## src/rtl/buzz_sched_pkg.sv

```systemverilog
// Shared types and limits for the Buzz sharing scheduler.
package buzz_sched_pkg;

  localparam int unsigned MAX_REQ = 16;
  localparam int unsigned MAX_LAT = 8;

  // Tag IDs are sized for the largest supported requester count so one tag type serves every N_REQ.
  localparam int unsigned ID_W = $clog2(MAX_REQ);

  typedef struct packed {
    logic            vld;
    logic [ID_W-1:0] id;
  } tag_t;

  // Index width for n requesters, never below one bit.
  function automatic int unsigned id_width(int unsigned n);
    return (n > 1) ? $clog2(n) : 1;
  endfunction

endpackage

```

## src/rtl/rr_arbiter.sv

```systemverilog
// Round-robin arbiter: grants the first request at or after the pointer, wrapping.
module rr_arbiter import buzz_sched_pkg::*; #(
  parameter int unsigned N = 2,
  localparam int unsigned IW = id_width(N)
) (
  input  logic          clk_i,
  input  logic          rst_i,
  input  logic [N-1:0]  req_i,
  input  logic          advance_i,
  output logic [N-1:0]  grant_o,
  output logic [IW-1:0] grant_idx_o
);

  logic [IW-1:0] ptr_q, ptr_d;
  logic [IW-1:0] idx;
  logic          found;

  // Scan N positions starting at the pointer; first hit wins.
  always_comb begin
    grant_o     = '0;
    grant_idx_o = '0;
    found       = 1'b0;
    idx         = '0;
    for (int unsigned k = 0; k < N; k++) begin
      idx = IW'((32'(ptr_q) + k) % N);
      if (!found && req_i[idx]) begin
        found        = 1'b1;
        grant_o[idx] = 1'b1;
        grant_idx_o  = idx;
      end
    end
  end

  // Pointer moves just past the winner; held when nothing is granted.
  always_comb begin
    ptr_d = ptr_q;
    if (advance_i) begin
      ptr_d = (32'(grant_idx_o) == N - 1) ? '0 : grant_idx_o + 1'b1;
    end
  end

  // Pointer register.
  always_ff @(posedge clk_i) begin
    if (rst_i) begin
      ptr_q <= '0;
    end else begin
      ptr_q <= ptr_d;
    end
  end

endmodule

```

## src/rtl/buzz_share_sched.sv

```systemverilog
// Shares one Buzz instance among N_REQ requesters: round-robin grant, latency-matched tag pipe,
// and one response slot per requester held until consumed.
module buzz_share_sched import buzz_sched_pkg::*; #(
  parameter int unsigned N_REQ    = 2,
  parameter int unsigned WIDTH    = 1,
  parameter int unsigned BUZZ_LAT = 0
) (
  input  logic                   CLK,
  input  logic                   RESET,
  input  logic [N_REQ-1:0]       req_valid,
  input  logic [N_REQ*WIDTH-1:0] req_data,
  output logic [N_REQ-1:0]       req_ready,
  output logic [N_REQ-1:0]       resp_valid,
  output logic [N_REQ*WIDTH-1:0] resp_data,
  input  logic [N_REQ-1:0]       resp_ready,
  output logic [WIDTH-1:0]       buzz_I,
  input  logic [WIDTH-1:0]       buzz_O,
  output logic                   busy
);

  localparam int unsigned IW = id_width(N_REQ);

  logic [N_REQ-1:0]       pending_q, pending_d;
  logic [N_REQ-1:0]       resp_valid_q, resp_valid_d;
  logic [N_REQ*WIDTH-1:0] resp_data_q, resp_data_d;
  logic [N_REQ-1:0]       eligible, grant, ret_mask, consume;
  logic [IW-1:0]          grant_idx;
  logic                   grant_any;
  tag_t                   entry_tag, exit_tag;

  // A requester with a request outstanding stays out of arbitration until its slot is consumed,
  // which guarantees its slot is empty when the result returns.
  assign eligible  = req_valid & ~pending_q & {N_REQ{~RESET}};
  assign grant_any = |grant;
  assign req_ready = grant;
  assign consume   = resp_valid_q & resp_ready;

  rr_arbiter #(
    .N(N_REQ)
  ) u_arb (
    .clk_i      (CLK),
    .rst_i      (RESET),
    .req_i      (eligible),
    .advance_i  (grant_any),
    .grant_o    (grant),
    .grant_idx_o(grant_idx)
  );

  // Winner's data drives Buzz; zero when idle.
  always_comb begin
    buzz_I = '0;
    for (int unsigned i = 0; i < N_REQ; i++) begin
      if (grant[i]) buzz_I = req_data[i*WIDTH +: WIDTH];
    end
  end

  assign entry_tag.vld = grant_any;
  assign entry_tag.id  = ID_W'(grant_idx);

  if (BUZZ_LAT == 0) begin : g_no_pipe
    assign exit_tag = entry_tag;
  end else begin : g_pipe
    tag_t tag_q [BUZZ_LAT];

    // Tag shift register matching Buzz latency.
    always_ff @(posedge CLK) begin
      if (RESET) begin
        for (int unsigned s = 0; s < BUZZ_LAT; s++) tag_q[s] <= '0;
      end else begin
        tag_q[0] <= entry_tag;
        for (int unsigned s = 1; s < BUZZ_LAT; s++) tag_q[s] <= tag_q[s-1];
      end
    end

    assign exit_tag = tag_q[BUZZ_LAT-1];
  end

  // Decode the returning tag into a slot write mask.
  always_comb begin
    ret_mask = '0;
    for (int unsigned i = 0; i < N_REQ; i++) begin
      if (exit_tag.vld && 32'(exit_tag.id) == i) ret_mask[i] = 1'b1;
    end
  end

  // Consume frees the slot and the requester; grant marks pending; return fills the slot.
  always_comb begin
    pending_d    = (pending_q & ~consume) | grant;
    resp_valid_d = (resp_valid_q & ~consume) | ret_mask;
    resp_data_d  = resp_data_q;
    for (int unsigned i = 0; i < N_REQ; i++) begin
      if (ret_mask[i]) resp_data_d[i*WIDTH +: WIDTH] = buzz_O;
    end
  end

  // Scheduler state.
  always_ff @(posedge CLK) begin
    if (RESET) begin
      pending_q    <= '0;
      resp_valid_q <= '0;
      resp_data_q  <= '0;
    end else begin
      pending_q    <= pending_d;
      resp_valid_q <= resp_valid_d;
      resp_data_q  <= resp_data_d;
    end
  end

  assign resp_valid = resp_valid_q;
  assign resp_data  = resp_data_q;
  // pending covers both in-flight and held-response requesters.
  assign busy       = |{pending_q, resp_valid_q};

  a_grant_onehot0: assert property (@(posedge CLK) disable iff (RESET) $onehot0(req_ready));
  a_no_grant_pending: assert property (@(posedge CLK) disable iff (RESET) (grant & pending_q) == '0);
  a_slot_free: assert property (@(posedge CLK) disable iff (RESET) (ret_mask & resp_valid_q) == '0);

endmodule

```

## config.mk

```make
export PLATFORM = ihp-sg13g2
export DESIGN_NAME = buzz_share_sched
export DESIGN_NICKNAME = d
export VERILOG_FILES = /design/src/rtl/buzz_sched_pkg.sv /design/src/rtl/rr_arbiter.sv /design/src/rtl/buzz_share_sched.sv
export SDC_FILE = /design/constraint.sdc
export NUM_CORES = 1
export LEC_CHECK = 0
export BUFFER_PORTS_ARGS = -buffer_cell sg13g2_buf_4
export CORE_AREA = 24 24 87 90
export CTS_CLUSTER_DIAMETER = 60
export CTS_CLUSTER_SIZE = 5
export DETAILED_ROUTE_END_ITERATION = 6
export DIE_AREA = 0 0 111 114
export PLACE_DENSITY = 0.3
export SYNTH_ARGS = -nofsm -noshare
export SYNTH_HDL_FRONTEND = slang
export SYNTH_SLANG_ARGS = --single-unit
```

## constraint.sdc

```tcl
create_clock -name CLK -period 1.1 [get_ports CLK]
set_clock_uncertainty 0.05 [all_clocks]
set_input_delay 0.11 -clock CLK [delete_from_list [all_inputs] [get_ports CLK]]
set_output_delay 0.11 -clock CLK [all_outputs]
set_load 0.01 [all_outputs]
```

## ihp-sg13g2_excerpts/config.mk

```make
# Some lines of ihp-sg13g2/config.mk
# The design's config.mk overrides what is set with ?=.
export DONT_USE_CELLS += \
sg13g2_lgcp_1 \
sg13g2_sighold \
sg13g2_slgcp_1 \
sg13g2_dfrbp_2
export IO_PLACER_V ?= Metal2
export IO_PLACER_H ?= Metal3
export CORE_MARGIN ?= 17.5
export PLACE_DENSITY ?= 0.65
export MIN_ROUTING_LAYER    ?= Metal2
export MAX_ROUTING_LAYER    ?= Metal5
```

## ihp-sg13g2_excerpts/tech.lef

```lef
# Some lines of ihp-sg13g2/lef/sg13g2_tech.lef
LAYER Metal1
  TYPE ROUTING ;
  DIRECTION HORIZONTAL ;
  PITCH 0.42 ;
  WIDTH 0.16 ;
END Metal1
LAYER Metal2
  TYPE ROUTING ;
  DIRECTION VERTICAL ;
  PITCH 0.48 ;
  WIDTH 0.20 ;
END Metal2
LAYER Metal3
  TYPE ROUTING ;
  DIRECTION HORIZONTAL ;
  PITCH 0.42 ;
  WIDTH 0.20 ;
END Metal3
LAYER Metal4
  TYPE ROUTING ;
  DIRECTION VERTICAL ;
  PITCH 0.48 ;
  WIDTH 0.20 ;
END Metal4
LAYER Metal5
  TYPE ROUTING ;
  DIRECTION HORIZONTAL ;
  PITCH 0.42 ;
  WIDTH 0.20 ;
END Metal5
# Some lines of ihp-sg13g2/lef/sg13g2_stdcell.lef
SITE CoreSite
  CLASS CORE ;
  SIZE 0.48 BY 3.78 ;
END CoreSite
```

## ihp-sg13g2_excerpts/setRC.tcl

```tcl
# Some lines of ihp-sg13g2/setRC.tcl
# kohm/um and pF/um, for estimates until the routed wires are extracted.
set_layer_rc -layer Metal2 -resistance 2.53519E-03 -capacitance 1.69121E-04
set_layer_rc -layer Metal3 -resistance 1.54329E-03 -capacitance 1.82832E-04
set_layer_rc -layer Metal4 -resistance 6.31424E-04 -capacitance 1.66454E-04
set_layer_rc -layer Metal5 -resistance 6.84051E-04 -capacitance 8.57431E-05
set_wire_rc -signal -resistance 2.07259E-03 -capacitance 1.73072E-04
set_wire_rc -clock -resistance 2.48603E-03 -capacitance 1.44812E-04
```

## ihp-sg13g2_excerpts/cells.lib

```liberty
/* Excerpt of the cell library that the flow read, with its values unchanged. It holds, for a
   selection of cell families, the type with the most instances after synthesis (run 1). Some cells
   of the worst setup path after layout (run 1) are included. Some of that path's arcs have their
   delay table, in full. Where several tables fit an arc's edges, the slowest sets its delay; tables
   that set no delay on this path are left out. Further tables are examples, with their first few
   index points only. Everything else is left out. */
/* ihp-sg13g2/lib/sg13g2_stdcell_typ_1p20V_25C.lib */
library (sg13g2_stdcell_typ_1p20V_25C) {
  delay_model : table_lookup;
  capacitive_load_unit (1,pf);
  leakage_power_unit : "1pW";
  time_unit : "1ns";
  voltage_unit : "1V";
  nom_temperature : 25;
  nom_voltage : 1.2;
  operating_conditions (sg13g2_stdcell_typ_1p20V_25C) {
    process : 1;
    temperature : 25;
    voltage : 1.2;
  }
  power_lut_template (POWER_7x7ds1) {
    variable_1 : input_transition_time;
    variable_2 : total_output_net_capacitance;
  }
  lu_table_template (TIMING_DELAY_7x7ds1) {
    variable_1 : input_net_transition;
    variable_2 : total_output_net_capacitance;
  }
  power_lut_template (passive_POWER_7x1ds1) {
    variable_1 : input_transition_time;
  }
  cell (sg13g2_a21o_1) {
    area : 12.7008;
    pin (X) {
      direction : "output";
      function : "((A1*A2)+B1)";
      timing () {
        related_pin : "A1";
        timing_sense : positive_unate;
        timing_type : combinational;
        when : "!B1";
        cell_rise (TIMING_DELAY_7x7ds1) {
          index_1 ("0.0186, 0.0966, 0.174, 0.3294, 0.6408, 1.263, 2.5074");
          index_2 ("0.001, 0.0234, 0.039, 0.0648, 0.108, 0.18, 0.3");
          values ( \
            "0.0807687, 0.15146, 0.195473, 0.267231, 0.386899, 0.586296, 0.918436", \
            "0.116643, 0.187459, 0.231451, 0.303439, 0.423359, 0.623019, 0.954578", \
            "0.142067, 0.214006, 0.258032, 0.330026, 0.450148, 0.649615, 0.981533", \
            "0.179515, 0.252822, 0.297045, 0.368987, 0.488854, 0.688005, 1.02054", \
            "0.23237, 0.310828, 0.354629, 0.426105, 0.545922, 0.745166, 1.07728", \
            "0.304206, 0.395567, 0.439475, 0.510596, 0.629839, 0.829268, 1.1608", \
            "0.396364, 0.507762, 0.554141, 0.625639, 0.74573, 0.944857, 1.27636" \
          );
        }
      }
    }
    pin (A1) {
      direction : "input";
      capacitance : 0.00271758;
    }
    pin (A2) {
      direction : "input";
      capacitance : 0.00280734;
    }
    pin (B1) {
      direction : "input";
      capacitance : 0.00263163;
    }
  }
  cell (sg13g2_dfrbpq_1) {
    area : 48.9888;
    cell_leakage_power : 510.516;
    pin (Q) {
      direction : "output";
      function : "IQ";
    }
    pin (CLK) {
      direction : "input";
      capacitance : 0.00276968;
      internal_power () {
        rise_power (passive_POWER_7x1ds1) {
          index_1 ("0.0186, 0.0966");
          values ( \
            "0.0110468, 0.0106605" \
          );
        }
      }
    }
    pin (D) {
      direction : "input";
      capacitance : 0.00141962;
    }
    pin (RESET_B) {
      direction : "input";
      capacitance : 0.00508666;
    }
    ff (IQ,IQN) {
      clear : "RESET_B'";
      clocked_on : "CLK";
      next_state : "D";
    }
  }
  cell (sg13g2_dfrbpq_2) {
    area : 50.8032;
    pin (Q) {
      direction : "output";
      function : "IQ";
      timing () {
        related_pin : "CLK";
        timing_sense : non_unate;
        timing_type : rising_edge;
        cell_rise (TIMING_DELAY_7x7ds1) {
          index_1 ("0.0186, 0.0966, 0.174, 0.3294, 0.6408, 1.263, 2.5074");
          index_2 ("0.001, 0.0468, 0.078, 0.1296, 0.216, 0.36, 0.6");
          values ( \
            "0.167479, 0.239245, 0.282804, 0.354412, 0.474129, 0.673521, 1.006", \
            "0.205028, 0.276785, 0.320311, 0.392013, 0.511729, 0.711206, 1.04357", \
            "0.230715, 0.302456, 0.345941, 0.417511, 0.537241, 0.736556, 1.0695", \
            "0.269105, 0.340814, 0.384362, 0.455974, 0.575667, 0.774967, 1.10725", \
            "0.3243, 0.396061, 0.439583, 0.511148, 0.630938, 0.830225, 1.16242", \
            "0.400433, 0.47233, 0.515871, 0.587529, 0.707205, 0.906748, 1.23883", \
            "0.502744, 0.575123, 0.618683, 0.690349, 0.810033, 1.00941, 1.34157" \
          );
        }
      }
    }
    pin (CLK) {
      direction : "input";
      capacitance : 0.00277906;
    }
    pin (D) {
      direction : "input";
      capacitance : 0.00142328;
    }
    pin (RESET_B) {
      direction : "input";
      capacitance : 0.00513072;
    }
    ff (IQ,IQN) {
      clear : "RESET_B'";
      clocked_on : "CLK";
      next_state : "D";
    }
  }
  cell (sg13g2_mux2_1) {
    area : 18.144;
    cell_leakage_power : 246.339;
    pin (X) {
      direction : "output";
      function : "(!S*A0)+(S*A1)";
    }
    pin (A0) {
      direction : "input";
      capacitance : 0.00278055;
    }
    pin (A1) {
      direction : "input";
      capacitance : 0.00288461;
    }
    pin (S) {
      direction : "input";
      capacitance : 0.00505031;
    }
  }
  cell (sg13g2_nand2b_1) {
    area : 9.072;
    cell_leakage_power : 128.618;
    pin (Y) {
      direction : "output";
      function : "!(!A_N*B)";
      internal_power () {
        related_pin : "B";
        rise_power (POWER_7x7ds1) {
          index_1 ("0.0186, 0.0966");
          index_2 ("0.001, 0.0234");
          values ( \
            "0.00203708, 0.00218975", \
            "0.00189283, 0.00205823" \
          );
        }
      }
    }
    pin (A_N) {
      direction : "input";
      capacitance : 0.00224218;
    }
    pin (B) {
      direction : "input";
      capacitance : 0.00302537;
    }
  }
  cell (sg13g2_nor2b_2) {
    area : 12.7008;
    cell_leakage_power : 219.031;
    pin (Y) {
      direction : "output";
      function : "!(A+!B_N)";
    }
    pin (A) {
      direction : "input";
      capacitance : 0.00567165;
    }
    pin (B_N) {
      direction : "input";
      capacitance : 0.00268047;
    }
  }
  cell (sg13g2_o21ai_1) {
    area : 9.072;
    cell_leakage_power : 126.64;
    pin (Y) {
      direction : "output";
      function : "!((A1+A2)*B1)";
    }
    pin (A1) {
      direction : "input";
      capacitance : 0.00337155;
    }
    pin (A2) {
      direction : "input";
      capacitance : 0.0033406;
    }
    pin (B1) {
      direction : "input";
      capacitance : 0.00320963;
    }
  }
}
```

Use of the excerpt's cells after synthesis (run 1)
{ "synth_cells_by_type": {"columns": ["cell", "count", "area_um2"], "rows": [
  ["dfrbpq_1", 7, 342.9],
  ["nand2b_1", 5, 45.4],
  ["o21ai_1", 3, 27.2],
  ["mux2_1", 2, 36.3],
  ["nor2b_2", 2, 25.4],
  ["a21o_1", 1, 12.7],
  ["types not in the excerpt (11)", 16, 148.8],
  ["all cells", 36, 638.7]
]} }

Worst setup path after layout (run 1), arc by arc
Extracted parasitics: loads include the wires, and delays are computed at the effective capacitance, not at the whole load.
{ "layout_launch": {"path_type": "flip-flop to output port", "launch_clk_at_ns": 0.1542} }
{ "layout_arcs": {"columns": ["cell", "pins", "edge_in_out", "input_wire_delay_ns", "input_slew_ns", "load_cap_pF", "arc_delay_ns", "out_arrival_ns"], "rows": [
  ["dfrbpq_2", "CLK to Q", "rise to rise", 0.0000, 0.0512, 0.0143, 0.2039, 0.3581],
  ["nor2b_2", "A to Y", "rise to fall", 0.0002, 0.0423, 0.0072, 0.0346, 0.3929],
  ["nor2b_2", "B_N to Y", "fall to fall", 0.0000, 0.0286, 0.0067, 0.0821, 0.4750],
  ["or3_2", "B to X", "fall to fall", 0.0000, 0.0280, 0.0213, 0.2059, 0.6809],
  ["inv_4", "A to Y", "fall to rise", 0.0003, 0.0680, 0.0141, 0.0378, 0.7191],
  ["a21o_1", "A1 to X", "rise to rise", 0.0002, 0.0297, 0.0049, 0.0982, 0.8175],
  ["buf_4", "A to X", "rise to rise", 0.0000, 0.0348, 0.0135, 0.0897, 0.9072]
]} }
{ "layout_path_end": {"arrival_time_ns": 0.9074, "t_required_ns": 0.9400, "slack_ns": 0.0326} }

==> PnR_summary.wiki, run 1 <==
{| class="wikitable"
! Metric !! Value
|-
| Synth Cell Area || 639 um2
|-
| Pins over their fanout limit || 0
|-
| DP HPWL || roughly 1300 um
|-
| Post-CTS clock slew at the launch and capture registers of the worst setup and hold paths || about 0.050 ns
|-
| CP Cell Sequence || nor2b_2 > nor2b_2 > or3_2 > inv_4 > a21o_1 > buf_4
|-
| Leading register cell type out of synthesis || dfrbpq_1
|-
| Final Util || 26.1%
|-
| Run status || finished clean
|-
| Max Root-Sink Buffers || 2
|-
| Power Dens Cells || 636 nW/um2
|-
| Routability congestion estimate from global placement || roughly 0.50
|-
| Row cnt || 16
|-
| Wire per inst || 22.7 um
|-
| Number of global-route vias before repair || around 340
|-
| First-pass iteration count of the detailed router || 3
|-
| Ranking of synthesized cells by area || dfrbpq_1 (54%), nand2b_1 (7.1%), mux2_1 (5.7%)
|-
| Share of the synthesized netlist area taken by xor and xnor gates || 0%
|-
| Largest stage delay on the critical path || 0.21 ns
|-
| Most used cell along the critical path || nor2b_2
|-
| Final Power || 0.631 mW
|-
| Fraction of the mapped netlist area in compound gates || 9.09%
|-
| Wire length of the first global-routing pass || ~2400 um
|-
| Peak clock frequency supported by timing || 0.937 GHz
|-
| DRC Markers || 0
|-
| Starting density of the core || about 17%
|-
| Share of cell area taken by muxes after synthesis || ~5.7%
|-
| Period utilisation layout || 97.0%
|-
| Antenna diode count || 0
|-
| Max-slew violation count || 0
|-
| Number of antenna violations at the first check in global routing || 0
|-
| Sort of element at the end of the critical path || primary output
|-
| Data arrival time of the critical path || 0.91 ns
|-
| X dimension of the die || 111 um
|-
| Maximum number of pins on one net before global-route repair || 7
|-
| GRT Overall Usage || under 10%
|-
| CTS tree || done
|-
| Level count of the clock H-tree || 1
|-
| Die area || 12700 um2
|-
| Dominant combinational cell family by area after synthesis || simple AND/OR/NAND/NOR gates
|-
| Most frequently used cell type in the post-synthesis netlist || dfrbpq_1
|-
| Class of the tightest hold or removal check || in -> reg
|-
| Port-buffer cells || 16
|-
| Synthesis-to-finish area growth || 55.4%
|-
| Final-report hold violation count || 0
|-
| Number of storage elements in the synthesis netlist || 7
|-
| Number of vias in the routed layout || 304
|-
| Number of unique standard cell types used by synthesis || 17
|-
| WP data required || 0.94 ns
|-
| 1st-iter DRT viols || 12
|-
| Number of top-level pins || 17
|-
| Worst Path Max Fanout || 3
|-
| Basic-gate share of the synthesized area counting and, or, nand and nor cells || 27.6%
|-
| Worst setup timing slack at the placement stage || 0.173 ns
|-
| Worst slew slack as a fraction of its limit || 95.4%
|-
| Routed Antenna Nets || 0
|-
| Yosys warning count || 1
|-
| Number of well-tap cells placed || 0
|-
| Total of max-cap violations || 0
|-
| Remaining global-route overflow || 0
|-
| Setup repair after global routing missed its margin || true
|-
| Sequential fraction of the synthesis area || a little over half
|-
| Kind of cell adding the most delay to the critical path || simple AND/OR/NAND/NOR gates
|-
| Placed Instances || 60
|-
| Core outline area || ~3800 um2
|-
| Wire length reported by the detailed router || approximately 1500 um
|-
| Share of post-route cells with drive strength above 1 || between 30% and 40%
|-
| Cell at the root of the clock tree || buf_2
|-
| Syn Inst Count || 36
|-
| Most area-hungry cell type in the Yosys netlist || dfrbpq_1
|-
| Kind of start point of the critical path || flop
|-
| Clock latency on the worst-skew pair || 0.15 ns
|-
| Count of non-filler cells in the finished layout || 67
|-
| Die H || 114 um
|-
| Path type of the worst setup path || reg -> out
|-
| Final setup vio count || 0
|-
| Number of clock sinks seen by CTS || 7
|-
| Maximum vdd ir drop || 1510 uV
|-
| Synth top area share || a little over half
|-
| Total Nets Final || 77
|-
| Count of buffering cells on the critical path with inverters included || 2
|-
| Syn Area/Cell || 17.7 um2
|-
| Cell types with the highest counts after synthesis || dfrbpq_1 (7), nand2b_1 (5), o21ai_1 (3)
|-
| Tightest Pin Transition || 0.115 ns
|-
| Min Tclk post-route || 1.07 ns
|-
| Post-layout worst setup margin || about 0.033 ns
|-
| Slowest stage cell, crit path || or3_2
|-
| Number of buffers added by the clock tree synthesis step || 3
|-
| Via-to-Cell Ratio || about 4.5
|-
| Static Leak || 179 nW
|}
[path summary, 6_finish.rpt]
check                                   from           end  slack, ns  cells after the start
worst max-delay path            pending_q[0]        buzz_I       0.03                      6
worst min-delay path                   RESET   u_arb.ptr_q       0.05                      2
worst max register to register  pending_q[0]  resp_data[1]       0.19                      5
worst min register to register   u_arb.ptr_q   u_arb.ptr_q       0.29                      2
[kinds of logic (layout without fill, tap and decap cells)]
| group | Yosys count | in the layout |
|---|---|---|
| AOI/OAI and AO/OA | 6 | 6 |
| and+or+nand+nor | 17 | 17 |
| other | 1 | 7 |
| DFF | 7 | 7 |
| muxes | 2 | 2 |
| buffers and inverters | 3 | 28 |
[cell type report]
class                   instances  area (um2)
multi-input cells              25         270
clock inverters                 1        5.44
inverters                       3        21.8
tie cells                       7        50.8
fillers                       281        2810
repair buffers                 21         270
flip-flops and latches          7         347
clock buffers                   3        27.2
[state kept, by name, indices dropped and copies added (netlist names)]
name / cells
pending_q: 2
u_arb.ptr_q: 1
resp_data: 2
resp_valid: 2
[stage by stage]
step                      TNS (ns)  hold WS (ns)  cell area, um2
after floorplan                  0         0.116             682
after CTS                        0        0.0493             965
after global routing       -0.0252        0.0479             992
final                            0        0.0528             992
after global placement           0         0.227             929
after detailed placement         0         0.224             929
[cells in the final DEF, fill, tap and decap left out]
master	instances
and2_1	1
inv_4	1
buf_4	16
mux2_1	2
inv_1	3
tiehi	7
a21oi_1	2
nor2b_1	2
buf_2	4
dfrbpq_2	2
or4_1	1
nand2b_1	5
a21o_1	1
nor2b_2	2
o21ai_1	3
nor2_1	2
or3_2	1
nand3b_1	2
buf_1	4
or2_1	1
dfrbpq_1	5
[what timing repair did]
| action | CTS | global route |
|---|---|---|
| hold buffers | 0 | 0 |
| resized for setup | 2 | 2 |
| pin swaps | 0 | 2 |
| setup buffers | 0 | 3 |
| endpoints found under the setup margin | 1 | 2 |
[where the power goes]
| part | switching (mW) | internal, mW |
|---|---|---|
| combinational | 0.0432 | 0.0763 |
| clock | 0.0618 | 0.0566 |
| sequential | 0.0140 | 0.379 |
[per-layer routing]
metal / vias to the layer above / GRT usage, % / wire (um) / part of all wire, %
Metal1: 179 / - / - / -
Metal3: 0 / 3.44 / 839 / 55
Metal5: - / 0 / 0 / 0
Metal2: 125 / 4.36 / 679 / 45
Metal4: 0 / 0 / 0 / 0
Note: power is estimated with default switching activity, not from simulation.
==> run 2: changes to the inputs <==
--- a/config.mk
+++ b/config.mk
@@ -6,12 +6,14 @@
 export NUM_CORES = 1
 export LEC_CHECK = 0
 export BUFFER_PORTS_ARGS = -buffer_cell sg13g2_buf_4
+export CELL_PAD_IN_SITES_DETAIL_PLACEMENT = 1
+export CELL_PAD_IN_SITES_GLOBAL_PLACEMENT = 2
 export CORE_AREA = 24 24 87 90
 export CTS_CLUSTER_DIAMETER = 60
 export CTS_CLUSTER_SIZE = 5
 export DETAILED_ROUTE_END_ITERATION = 6
 export DIE_AREA = 0 0 111 114
-export PLACE_DENSITY = 0.3
+export PLACE_DENSITY = 0.44
 export SYNTH_ARGS = -nofsm -noshare
 export SYNTH_HDL_FRONTEND = slang
 export SYNTH_SLANG_ARGS = --single-unit
==> constraint.sdc (replaced) <==
create_clock -name CLK -period 1.18 [get_ports CLK]
set_clock_uncertainty 0.05 [all_clocks]
set_input_delay 0.118 -clock CLK [delete_from_list [all_inputs] [get_ports CLK]]
set_output_delay 0.118 -clock CLK [all_outputs]
set_load 0.01 [all_outputs]
==> run 2 against run 1 <==
First-iteration DRC count shrank 75%. Critical path depth shrank 1. Worst setup slack gained 0.061 ns. Die area is the same. Core utilization shrank 0.76 points. Hold slack gained 0.012 ns. Critical endpoint unchanged.
==> PnR_summary.wiki, run 2 (same netlist as run 1, synthesis figures left out) <==
{| class="wikitable"
! Metric !! Value
|-
| Post-CTS clock slew at the launch and capture registers of the worst setup and hold paths || 0.05 ns (about the same)
|-
| Number of vias in the routed layout || 285 (-6.3%)
|-
| Summed negative setup slack over all endpoints || 0 ns (unchanged)
|-
| First-pass iteration count of the detailed router || 2 (-1)
|-
| Kind of cell adding the most delay to the critical path || simple AND/OR/NAND/NOR gates
|-
| Placed Instances || 60 (unchanged)
|-
| Min Hold Slack || 0.0649 ns (+0.0121 ns)
|-
| Max Root-Sink Buffers || 2 (unchanged)
|-
| Count of non-filler cells in the finished layout || 64 (-4.5%)
|-
| Worst slew slack as a fraction of its limit || 95.9% (+0.51 points)
|-
| Port-buffer cells || 16 (unchanged)
|-
| Uppermost metal layer occupied by signal nets || Metal3
|-
| Commonest cells after routing, fill and taps aside || buf_4 (16), tiehi (7), dfrbpq_1 (6), nand2b_1 (5)
|-
| GRT Overall Usage || 1.86% (-0.066 points)
|-
| Number of global-route vias before repair || 336 (-1.5%)
|-
| CTS tree || done
|-
| Worst setup timing slack at the placement stage || 0.229 ns (+0.0567 ns)
|-
| Slowest stage cell, crit path || dfrbpq_1
|-
| Wire length reported by the detailed router || 1540 um (+1.4%)
|-
| Number of clock sinks seen by CTS || 7 (unchanged)
|-
| Final design instance area without fill || 963 um2 (-2.9%)
|-
| Maximum vdd ir drop || 6500 uV (+330%)
|-
| Maximum number of pins on one net before global-route repair || 6 (-1)
|-
| 1st-iter DRT viols || 3 (-9)
|-
| Row cnt || 16 (unchanged)
|-
| Routability congestion estimate from global placement || 0.499 (-0.76%)
|-
| Routed Antenna Nets || 0 (unchanged)
|-
| Area post-placement || 929 um2 (unchanged)
|-
| Pins over their fanout limit || 0 (unchanged)
|-
| Kind of start point of the critical path || flop
|-
| Setup repair after global routing missed its margin || false
|-
| CTS Hold Buffers Added || 0 (unchanged)
|-
| Data arrival time of the critical path || 0.92 ns (about the same)
|-
| DRC Markers || 0 (unchanged)
|-
| Total of max-cap violations || 0 (unchanged)
|-
| Wire length on Metal3 || 703 um (-16%)
|-
| Final Util || 25.3% (-0.76 points)
|-
| Starting density of the core || 16.8% (unchanged)
|-
| Total Metal4 wirelength after detailed routing || 0 um (unchanged)
|-
| Tightest Pin Transition || 0.102 ns (-0.0128 ns)
|-
| Leading cell type in the layout, fill and taps excluded || buf_4
|-
| Remaining global-route overflow || 0 (unchanged)
|-
| Antenna diode count || 0 (unchanged)
|-
| Run status || finished clean
|-
| Synthesis-to-finish area growth || 50.9%
|-
| X dimension of the die || 111 um (unchanged)
|-
| Share of post-route cells with drive strength above 1 || 37.5% (-1.3 points)
|-
| Final-report hold violation count || 0 (unchanged)
|-
| Sort of element at the end of the critical path || primary output
|-
| Period utilisation layout || 92.0%
|-
| Die area || 12700 um2 (unchanged)
|-
| Number of well-tap cells placed || 0 (unchanged)
|-
| Number of buffers added by the clock tree synthesis step || 3 (unchanged)
|-
| Level count of the clock H-tree || 1 (unchanged)
|-
| Class of the tightest hold or removal check || in -> reg
|-
| Power Dens Cells || 601 nW/um2 (-5.5%)
|-
| Number of fillers in the final layout || 283 (+0.71%)
|-
| Die H || 114 um (unchanged)
|-
| Path type of the worst setup path || reg -> out
|-
| Wire length of the first global-routing pass || 2320 um (-2.1%)
|-
| Via-to-Cell Ratio || 4.45 (-1.9%)
|-
| Peak clock frequency supported by timing || 0.921 GHz
|-
| Static Leak || 178 nW (-0.57%)
|-
| Post-layout worst setup margin || 0.0939 ns (+0.0613 ns)
|-
| Final setup vio count || 0 (unchanged)
|-
| Count of buffering cells on the critical path with inverters included || 2 (unchanged)
|-
| Number of antenna violations at the first check in global routing || 0 (unchanged)
|-
| Worst Path Max Fanout || 4 (+1)
|-
| Wire per inst || 24.0 um (+6.1%)
|-
| DP HPWL || 1370 um (+4.4%)
|-
| Clock latency on the worst-skew pair || 0.15 ns (about the same)
|-
| Max-slew violation count || 0 (unchanged)
|-
| Number of top-level pins || 17 (unchanged)
|-
| WP data required || 1.01 ns (+0.07 ns)
|-
| Core outline area || 3800 um2 (unchanged)
|-
| Final Power || 0.579 mW (-8.3%)
|-
| Total Nets Final || 74 (-3.9%)
|-
| Largest stage delay on the critical path || 0.21 ns (about the same)
|-
| Min Tclk post-route || 1.09 ns
|-
| CP Cell Sequence || nand2b_1 > or3_2 > inv_2 > a21o_1 > buf_4
|-
| Cell at the root of the clock tree || buf_2
|-
| Sum of routed wire segments on Metal2 || 836 um (+23%)
|}
-- run 2: cell count changes in the layout (fill, tap and decap cells not counted) --
cell,before,now
buf_1,4,2
inv_4,1,0
dfrbpq_2,2,1
dfrbpq_1,5,6
buf_2,4,3
inv_2,0,1
-- run 2: worst register-to-register path, stage by stage (launching register included) --
cell and delay (ns):
dfrbpq_1 0.22, nand3b_1 0.09, nand3b_1 0.12, buf_1 0.14
mux2_1 0.14
-- run 2: final timing paths --
kind / start / endpoint / slack (ns) / depth (start not counted)
setup / recovery: pending_q[1] / buzz_I / 0.09 / 5
hold / removal: resp_ready[0] / resp_valid[0] / 0.06 / 2
setup reg to reg: pending_q[1] / resp_data[0] / 0.32 / 4
hold reg to reg: pending_q[0] / pending_q[0] / 0.28 / 2
-- run 2: metal layers --
metal | vias up | global-route usage [%]
Metal1 | 174 | -
Metal5 | - | 0
Metal4 | 0 | 0
Metal2 | 111 | 4.32
Metal3 | 0 | 3.24
-- run 2: what timing repair did --
action                                  CTS  global route
setup buffers                             0             0
endpoints found under the setup margin    0             1
resized for setup                         0             1
-- run 2: cell type report --
cell class              count  area, um2  share of cell area (%)
flip-flops and latches      7        345                    35.8
multi-input cells          25        270                    28.1
repair buffers             18        247                    25.6
tie cells                   7       50.8                    5.27
clock buffers               3       27.2                    2.82
inverters                   3       18.1                    1.88
clock inverters             1       5.44                   0.565
-- run 2: where the power goes --
part | internal (mW) | switching, mW
Clock | 0.0527 | 0.0556
Combinational | 0.0670 | 0.0377
Sequential | 0.352 | 0.0133
Total | 0.472 | 0.107
